--- src/rtl/subr_stack_ctrl.sv ---
// -----------------------------------------------------------------------------
// subr_stack_ctrl
//
// Subroutine call/return sequencer for the bit-serial return stack of the
// MicroEV20 core. A call serializes a parallel return address into the stack
// as a train of push strobes, LSB first. A return issues pop strobes, collects
// the LIFO bits (MSB first) and reassembles the address. The block also tracks
// frame depth and flags overflow/underflow.
//
// Ports
//   clk        in   system clock, rising edge
//   rstn       in   asynchronous active-low reset (shared with the stack)
//   call_req   in   push call_addr as a new frame (sampled only when idle)
//   call_addr  in   [AW] return address to save
//   ret_req    in   pop one frame (sampled only when idle, wins over call_req)
//   busy       out  push or pop sequence in progress
//   ret_addr   out  [AW] last reassembled return address
//   ret_valid  out  one-cycle pulse when ret_addr is updated
//   err_ovf    out  one-cycle pulse: call rejected, stack full
//   err_unf    out  one-cycle pulse: return rejected, stack empty
//   depth      out  [$clog2(DEPTH+1)] current frame count
//   stk_in     out  serial data bit to the stack
//   stk_push   out  push strobe, stack samples on its rising edge
//   stk_pop    out  pop strobe, stack updates stk_lifo on its rising edge
//   stk_lifo   in   LIFO output bit from the stack
//
// Every output is a register; next values are derived from the next state so
// the strobes line up with the state they belong to without any output decode
// glitches reaching the stack.
// -----------------------------------------------------------------------------
module subr_stack_ctrl #(
    parameter  int AW    = 4,
    parameter  int DEPTH = 2,
    localparam int DW    = $clog2(DEPTH + 1),
    localparam int CW    = $clog2(AW + 1)
) (
    input  logic          clk,
    input  logic          rstn,
    input  logic          call_req,
    input  logic [AW-1:0] call_addr,
    input  logic          ret_req,
    output logic          busy,
    output logic [AW-1:0] ret_addr,
    output logic          ret_valid,
    output logic          err_ovf,
    output logic          err_unf,
    output logic [DW-1:0] depth,
    output logic          stk_in,
    output logic          stk_push,
    output logic          stk_pop,
    input  logic          stk_lifo
);

    typedef enum logic [2:0] {
        IDLE,
        PUSH_HI,
        PUSH_LO,
        POP_HI,
        POP_CAP,
        DONE
    } state_t;

    localparam logic [CW-1:0] CNT_LAST  = CW'(AW - 1);
    localparam logic [DW-1:0] DEPTH_MAX = DW'(DEPTH);

    state_t        state, state_nx;
    logic [AW-1:0] shift, shift_nx;     // push data on calls, rebuild on returns
    logic [CW-1:0] cnt, cnt_nx;         // bits moved in the current frame
    logic [DW-1:0] depth_nx;
    logic [AW-1:0] ret_addr_nx;
    logic          stk_in_nx;
    logic          ovf_nx, unf_nx;

    // NOTE: every variable written here gets a default first, so no path can
    // leave one unassigned and infer a latch.
    always_comb begin
        state_nx    = state;
        shift_nx    = shift;
        cnt_nx      = cnt;
        depth_nx    = depth;
        ret_addr_nx = ret_addr;
        ovf_nx      = 1'b0;
        unf_nx      = 1'b0;

        case (state)
            IDLE: begin
                // Return has priority; a simultaneous call is dropped silently.
                if (ret_req) begin
                    if (depth == '0) begin
                        unf_nx = 1'b1;
                    end else begin
                        cnt_nx   = '0;
                        state_nx = POP_HI;
                    end
                end else if (call_req) begin
                    if (depth == DEPTH_MAX) begin
                        ovf_nx = 1'b1;
                    end else begin
                        shift_nx = call_addr;
                        cnt_nx   = '0;
                        state_nx = PUSH_HI;
                    end
                end
            end

            PUSH_HI: state_nx = PUSH_LO;

            PUSH_LO: begin
                shift_nx = shift >> 1;
                if (cnt == CNT_LAST) begin
                    cnt_nx   = '0;
                    depth_nx = depth + DW'(1);
                    state_nx = IDLE;
                end else begin
                    cnt_nx   = cnt + CW'(1);
                    state_nx = PUSH_HI;
                end
            end

            POP_HI: state_nx = POP_CAP;

            POP_CAP: begin
                // The stack returns the MSB first, so shifting left rebuilds
                // the address in its original bit order.
                shift_nx = {shift[AW-2:0], stk_lifo};
                if (cnt == CNT_LAST) begin
                    cnt_nx      = '0;
                    ret_addr_nx = shift_nx;
                    state_nx    = DONE;
                end else begin
                    cnt_nx   = cnt + CW'(1);
                    state_nx = POP_HI;
                end
            end

            DONE: begin
                depth_nx = depth - DW'(1);
                state_nx = IDLE;
            end

            default: state_nx = IDLE;
        endcase

        // stk_in moves only when a new push pulse starts and is held otherwise,
        // so the stack sees stable data across the whole strobe.
        stk_in_nx = (state_nx == PUSH_HI) ? shift_nx[0] : stk_in;
    end

    // NOTE: the strobes are reset asynchronously, so asserting rstn mid-frame
    // drops them at once instead of waiting for the next clock edge.
    always_ff @(posedge clk or negedge rstn) begin
        if (!rstn) begin
            state     <= IDLE;
            shift     <= '0;
            cnt       <= '0;
            depth     <= '0;
            ret_addr  <= '0;
            ret_valid <= 1'b0;
            err_ovf   <= 1'b0;
            err_unf   <= 1'b0;
            busy      <= 1'b0;
            stk_in    <= 1'b0;
            stk_push  <= 1'b0;
            stk_pop   <= 1'b0;
        end else begin
            // NOTE: non-blocking assignments so every register samples the
            // pre-edge values regardless of statement order.
            state     <= state_nx;
            shift     <= shift_nx;
            cnt       <= cnt_nx;
            depth     <= depth_nx;
            ret_addr  <= ret_addr_nx;
            ret_valid <= (state_nx == DONE);
            err_ovf   <= ovf_nx;
            err_unf   <= unf_nx;
            busy      <= (state_nx != IDLE);
            stk_in    <= stk_in_nx;
            stk_push  <= (state_nx == PUSH_HI);
            stk_pop   <= (state_nx == POP_HI);
        end
    end

endmodule

--- config.mk ---
export PLATFORM = ihp-sg13g2
export DESIGN_NAME = subr_stack_ctrl
export DESIGN_NICKNAME = d
export VERILOG_FILES = /design/src/rtl/subr_stack_ctrl.sv
export SDC_FILE = /design/constraint.sdc
export NUM_CORES = 1
export LEC_CHECK = 0
export ABC_CLOCK_PERIOD_IN_PS = 1300
export BUFFER_PORTS_ARGS = -buffer_cell sg13g2_buf_4
export CAP_MARGIN = 30
export CORE_AREA = 17 17 80 83
export CTS_CLUSTER_DIAMETER = 40
export DETAILED_ROUTE_END_ITERATION = 7
export DIE_AREA = 0 0 97 100
export PLACE_DENSITY = 0.79
export SKIP_LAST_GASP = 1
export SYNTH_ARGS = -nofsm -noshare
export SYNTH_HDL_FRONTEND = slang
export SYNTH_SLANG_ARGS = --single-unit
--- constraint.sdc ---
create_clock -name clk -period 1.3 [get_ports clk]
set_input_delay 0.39 -clock clk [delete_from_list [all_inputs] [get_ports clk]]
set_output_delay 0.39 -clock clk [all_outputs]
set_load 0.01 [all_outputs]
==> impl_metrics.env, run 1 <==
export IMPL_slowest_stage="dfrbpq_1"
export IMPL_grt_pass1_wl_um=5620
export IMPL_tightest_slew_ps=230
export IMPL_path_class="reg2reg"
export IMPL_crit_chain="buf_1, nor2_2, a22oi_1, nand2b_1, nand4_1, mux2_1"
export IMPL_status="finished, final reports clean"
export IMPL_switchingPower_mw=0.745
export IMPL_core_area_um2=3770
export IMPL_worstPathRequired_ps=1390
export IMPL_preCtsSetupSlack_ps=160
export IMPL_slowest_delay_ps=260
export IMPL_crit_fanout=7
export IMPL_syn_area_per_cell_um2=18.1
export IMPL_cellLeakagePower_nw=97.1
export IMPL_diodes=0
export IMPL_cts_buffers=5
export IMPL_cp_start_kind="flop"
export IMPL_setup_slack_ps=196
export IMPL_power_density_nw_per_um2=1070
export IMPL_cts_tree="built"
export IMPL_drtIter0Drc=75
export IMPL_drive_gt1_share_pct=25.5
export IMPL_hpwl_um=2680
export IMPL_finalWirelength_um=3460
export IMPL_cts_setup_buffers=0
export IMPL_grt_pass1_vias=886
export IMPL_fmax_ghz=0.906
export IMPL_dieArea_um2=9700
export IMPL_cts_hold_buf=0
export IMPL_drtPass1Iterations=4
export IMPL_start_util_pct=55.6
export IMPL_yosysWarnings=1
export IMPL_cts_clk_slew_worst_paths_ps=70
export IMPL_seq_power_share_pct=57.2
export IMPL_place_gp_congestion=0.454
export IMPL_nFillCells=189
export IMPL_report_final_slew_viol_count=0
export IMPL_slew_headroom_pct=90.8
export IMPL_p_sw_share_pct=28.3
export IMPL_layout_commonest_cell="dfrbpq_1"
export IMPL_maxCapViolCount=0
export IMPL_syn_inst=116
export IMPL_period_minus_slack_ps=1100
export IMPL_post_cts_resized=0
export IMPL_syn_cell_area_um2=2100
export IMPL_clk_insertion_delay_late_ps=200
export IMPL_clock_root_buffer="buf_2"
export IMPL_fin_setup_tns_ps=0
export IMPL_hold_viol_final=0
export IMPL_vias_per_cell=5.91
export IMPL_ios=22
export IMPL_synth_nets=125
export IMPL_ys_types=30
export IMPL_rows=16
export IMPL_drc_errors=0
export IMPL_p_int_mw=1.89
export IMPL_tap_cell_count=0
export IMPL_p_clk_share_pct=8.6
export IMPL_final_cell_mix="dfrbpq_1, buf_4, buf_1"
export IMPL_ys_seq_elements=23
export IMPL_clock_path_buffers=2
export IMPL_antenna_found_initial=0
export IMPL_grt_max_degree=9
export IMPL_gr_total_overflow=0
export IMPL_hold_path_class="reg2reg"
export IMPL_drv_fanout=0
export IMPL_fin_crit_sh_pct=84.9
export IMPL_ant_nets=0
export IMPL_rsz0062_at_grt="no"
export IMPL_finalClockSkew_ps=13.9
export IMPL_setup_violations=0
export IMPL_vias=881
export IMPL_arrival_ps=1190
export IMPL_clock_sinks=23
export IMPL_end_kind="flop"
export IMPL_die_w_um=97
export IMPL_wl_per_cell_um=23.2
export IMPL_die_y_um=100
export IMPL_syn_to_final_growth_pct=16.7
export IMPL_htree_levels=2
export IMPL_comb_power_share_pct=34.2
export IMPL_ys_seq_area_share_pct=53.7
export IMPL_grtUsageTotal_pct=5.52
export IMPL_port_buffers=21
export IMPL_nets=159
export IMPL_peakVddDrop_mv=6.23
==> per-layer routing <==
metal	part of all wire [%]	wire, µm	global-route usage (%)	vias to the layer above
Metal1	-	-	-	478
Metal2	57	1980	15.7	391
Metal3	41	1430	7.63	12
Metal4	1.2	41	0	0
Metal5	0	0	0	-
==> flip-flops by register name, indices dropped and copies added, names as in the netlist <==
signal,count
err_unf,1
shift,4
busy,1
state,3
stk_push,1
ret_valid,1
stk_pop,1
err_ovf,1
cnt,3
stk_in,1
ret_addr,4
depth,2
==> critical path, delay by kind of cell, from the launching register on <==
family	cells	cell delay (ps)
AO/OA/AOI/OAI	1	90
buffers and inverters	1	180
flip-flops	1	260
multiplexers	1	150
AND/OR/NAND/NOR	3	330
==> layout make-up <==
cell class / count / area (µm²) / share of cell area (%)
Multi-Input combinational cell: 83 / 856 / 35.0
Inverter: 4 / 21.8 / 0.889
Clock buffer: 5 / 45.4 / 1.85
Timing Repair Buffer: 33 / 394 / 16.1
Sequential cell: 23 / 1130 / 46.0
Clock inverter: 1 / 5.44 / 0.222
==> synthesized netlist by cell type <==
cell type	number	area (µm²)
nand2b_1	3	27.2
nor2b_1	4	36.3
inv_1	4	21.8
buf_8	2	47.2
xnor2_1	2	29.0
a21oi_1	7	63.5
buf_4	2	29.0
or2_1	3	27.2
and2_1	1	9.07
nor4_1	1	10.9
dfrbpq_1	23	1130
and4_1	1	14.5
nand3_1	3	27.2
buf_2	2	18.1
nor3_1	1	9.07
and2_2	3	32.7
nor2b_2	2	25.4
nand3b_1	3	38.1
a22oi_1	5	54.2
xor2_1	1	14.5
nand2_2	1	10.9
nor2_2	4	43.5
mux2_1	6	109
nor2_1	10	72.6
a21o_1	1	12.7
nand4_1	1	10.9
nand2_1	9	65.3
o21ai_1	8	72.6
a221oi_1	2	29.0
or2_2	1	10.9
==> kinds of logic after synthesis <==
logic type / Yosys count / synth area share, %
simple gates: 51 / 22.5
compound gates: 23 / 11.1
flops: 23 / 53.7
buf+inv: 10 / 5.53
mux: 6 / 5.19
xor+xnor: 3 / 2.07
==> final timing paths <==
kind | start | end | slack [ps] | cells past startpoint
setup / recovery | state[2] | stk_in | 200 | 6
hold / removal | cnt[2] | cnt[2] | 290 | 1
setup reg to reg | state[2] | stk_in | 200 | 6
hold reg to reg | cnt[2] | cnt[2] | 290 | 1
max in group asynchronous | rstn | ret_addr[0] | 600 | 2
min in group asynchronous | rstn | depth[0] | 390 | 1
==> power by group through the flow <==
stage	Combinational, mW	Sequential (mW)	Clock, mW
final	0.901	1.51	0.226
after global routing	1.00	1.54	0.262
after CTS	0.908	1.51	0.229
after detailed placement	0.907	1.53	0
after global placement	0.882	1.52	0
after floorplan	0.636	1.49	0
==> stage by stage <==
| stage | hold slack, ps | std cells | util (%) | power (mW) | cell area, µm² |
|---|---|---|---|---|---|
| 2_1_floorplan | 254 | 116 | - | 2.13 | 2100 |
| 3_3_place_gp | 267 | 143 | 63.6 | 2.40 | 2400 |
| 3_5_place_dp | 273 | 143 | 63.6 | 2.43 | 2400 |
| 4_1_cts | 291 | 149 | 64.9 | 2.64 | 2450 |
| 5_1_grt | 299 | 149 | 64.9 | 2.80 | 2450 |
| 6_report | 288 | 149 | 64.9 | 2.63 | 2450 |
No activity file was read; power rests on OpenSTA's default activity.
==> inputs of run 2 (changes only) <==
==> config.mk (replaced) <==
export PLATFORM = ihp-sg13g2
export DESIGN_NAME = subr_stack_ctrl
export DESIGN_NICKNAME = d
export VERILOG_FILES = /design/src/rtl/subr_stack_ctrl.sv
export SDC_FILE = /design/constraint.sdc
export NUM_CORES = 1
export LEC_CHECK = 0
export ABC_CLOCK_PERIOD_IN_PS = 970
export BUFFER_PORTS_ARGS = -buffer_cell sg13g2_buf_4
export CAP_MARGIN = 30
export CORE_MARGIN = 17
export CORE_UTILIZATION = 49
export CTS_CLUSTER_DIAMETER = 40
export DETAILED_ROUTE_END_ITERATION = 7
export PLACE_DENSITY = 0.76
export SKIP_LAST_GASP = 1
export SYNTH_ARGS = -nofsm -noshare
export SYNTH_HDL_FRONTEND = slang
export SYNTH_SLANG_ARGS = --single-unit
==> constraint.sdc (replaced) <==
create_clock -name clk -period 0.97 [get_ports clk]
set_input_delay 0.291 -clock clk [delete_from_list [all_inputs] [get_ports clk]]
set_output_delay 0.291 -clock clk [all_outputs]
set_load 0.01 [all_outputs]
==> run 2 against run 1 <==
  * Via count is 4.8% higher
  * Total power is 43% higher
  * Clock skew hardly changed
  * Register-to-register slack worse by 170 ps
  * Largest power group unchanged
  * Sequential power is 32% higher
  * First-iteration DRC count is 31% lower
  * Die area is 2.0% higher
  * Highest routed layer unchanged
  * Clock power is 31% higher
  * Largest cell class unchanged
==> impl_metrics.env, run 2 (synthesized netlist as in run 1, its figures left out) <==
export IMPL_status="finished, final reports clean"
export IMPL_reg_top3="ret_addr (4), shift (4)"
export IMPL_cp_num_cells=6
export IMPL_die_y_um=99.5
export IMPL_setup_slack_ps=25.4
export IMPL_maxCapViolCount=0
export IMPL_cts_tree="built"
export IMPL_fin_crit_sh_pct=97.4
export IMPL_p_clk_share_pct=7.9
export IMPL_die_w_um=99.5
export IMPL_fin_cells=163
export IMPL_cp_start_kind="flop"
export IMPL_nets=173
export IMPL_wl_per_cell_um=21.7
export IMPL_start_util_pct=53.6
export IMPL_core_area_um2=3920
export IMPL_place_gp_congestion=0.456
export IMPL_crit_buf_inv=2
export IMPL_drtIter0Drc=52
export IMPL_antenna_found_initial=0
export IMPL_route_metal4_wl_um=74
export IMPL_wl_metal3_um=1450
export IMPL_syn_to_final_growth_pct=25.2
export IMPL_hold_path_class="in2async"
export IMPL_crit_fanout=8
export IMPL_fmax_ghz=1.06
export IMPL_layout_commonest_cell="buf_4"
export IMPL_setup_violations=0
export IMPL_worstPathRequired_ps=1040
export IMPL_rr_worst_depth=6
export IMPL_cts_hold_buf=0
export IMPL_cp_top_family="flip-flops"
export IMPL_hold_viol_final=0
export IMPL_clock_sinks=23
export IMPL_p_int_mw=2.71
export IMPL_slowest_delay_ps=250
export IMPL_slowest_stage="dfrbpq_2"
export IMPL_cts_clk_slew_worst_paths_ps=60
export IMPL_report_final_slew_viol_count=0
export IMPL_port_buffers=21
export IMPL_tap_cell_count=0
export IMPL_path_class="reg2reg"
export IMPL_drtPass1Iterations=4
export IMPL_tightest_slew_ps=163
export IMPL_clk_insertion_delay_late_ps=200
export IMPL_grt_pass1_vias=973
export IMPL_clock_path_buffers=2
export IMPL_htree_levels=2
export IMPL_placedCellCount=154
export IMPL_grtUsageTotal_pct=5.56
export IMPL_clock_root_buffer="buf_2"
export IMPL_dieArea_um2=9890
export IMPL_vias=923
export IMPL_preCtsSetupSlack_ps=-73.4
export IMPL_cellLeakagePower_nw=100
export IMPL_crit_chain="buf_2, or2_1, o21ai_1, buf_1, nand2_1, o21ai_1"
export IMPL_cts_buffers=5
export IMPL_end_kind="flop"
export IMPL_rsz0062_at_grt="yes"
export IMPL_rows=16
export IMPL_power_density_nw_per_um2=1430
export IMPL_peakVddDrop_mv=12.3
export IMPL_finalClockSkew_ps=13.7
export IMPL_drv_fanout=0
export IMPL_wl_metal2_um=2020
export IMPL_gr_total_overflow=0
export IMPL_drive_gt1_share_pct=33.1
export IMPL_grt_max_degree=9
export IMPL_seq_power_share_pct=53.1
export IMPL_finalWirelength_um=3540
export IMPL_comb_power_share_pct=39.0
export IMPL_slew_headroom_pct=93.5
export IMPL_cp_common_cell="o21ai_1"
export IMPL_period_minus_slack_ps=945
export IMPL_hpwl_um=2810
export IMPL_drc_errors=0
export IMPL_switchingPower_mw=1.05
export IMPL_final_cell_mix="buf_4, dfrbpq_1, buf_1"
export IMPL_fin_setup_tns_ps=0
export IMPL_p_sw_share_pct=27.9
export IMPL_grt_pass1_wl_um=5830
export IMPL_ios=22
export IMPL_vias_per_cell=5.66
export IMPL_ant_nets=0
export IMPL_p_total_mw=3.77
export IMPL_diodes=0
export IMPL_arrival_ps=1020
[run 2: power by group through the flow]
stage	clock, mW	combinational [mW]	sequential, mW
after global placement	0	1.36	1.98
after detailed placement	0	1.38	2.00
after CTS	0.313	1.40	1.98
final	0.296	1.47	2.00
after global routing	0.351	1.64	2.03
after floorplan	0	0.852	2.00
[run 2: what timing repair did]
action / in CTS / in global routing
gates resized for setup: 4 / 9
endpoints found under the setup margin: 4 / 11
pin swaps: 0 / 3
setup buffers: 0 / 3
[run 2: worst reg2reg max path, delay by kind of cell (launching register included)]
| kind | cells | stage delay [ps] |
|---|---|---|
| AO/OA/AOI/OAI | 2 | 190 |
| buffers and inverters | 2 | 230 |
| flip-flops | 1 | 250 |
| AND/OR/NAND/NOR | 2 | 160 |
[run 2: routing by layer]
| layer | vias to the layer above | global-route usage, % | part of all wire, % |
|---|---|---|---|
| Metal2 | 401 | 14.4 | 57 |
| Metal3 | 12 | 8.59 | 41 |
| Metal1 | 510 | - | - |
| Metal5 | - | 0 | 0 |
| Metal4 | 0 | 0 | 2.1 |
[run 2: final cells by class]
class | count | area, µm²
clock buffers | 5 | 45.4
inverters | 4 | 21.8
fillers | 186 | 1290
repair buffers | 47 | 552
flip-flops and latches | 23 | 1140
multi-input cells | 83 | 867
clock inverters | 1 | 5.44
[run 2: stage by stage]
stage          util [%]  instance area [µm²]  hold slack (ps)
2_1_floorplan         -                 2100              254
3_3_place_gp       64.0                 2510              264
3_5_place_dp       64.0                 2510              270
4_1_cts            65.5                 2570              268
5_1_grt            67.0                 2630              242
6_report           67.0                 2630              284
[run 2: path summary, 6_finish.rpt]
kind	from	endpoint	slack [ps]
max in group asynchronous	rstn	cnt[2]	460
worst max-delay path	state[2]	shift[3]	30
worst min register to register	cnt[2]	cnt[2]	280
worst max register to register	state[2]	shift[3]	30
worst min-delay path	rstn	cnt[0]	280
min in group clk	cnt[2]	cnt[2]	280
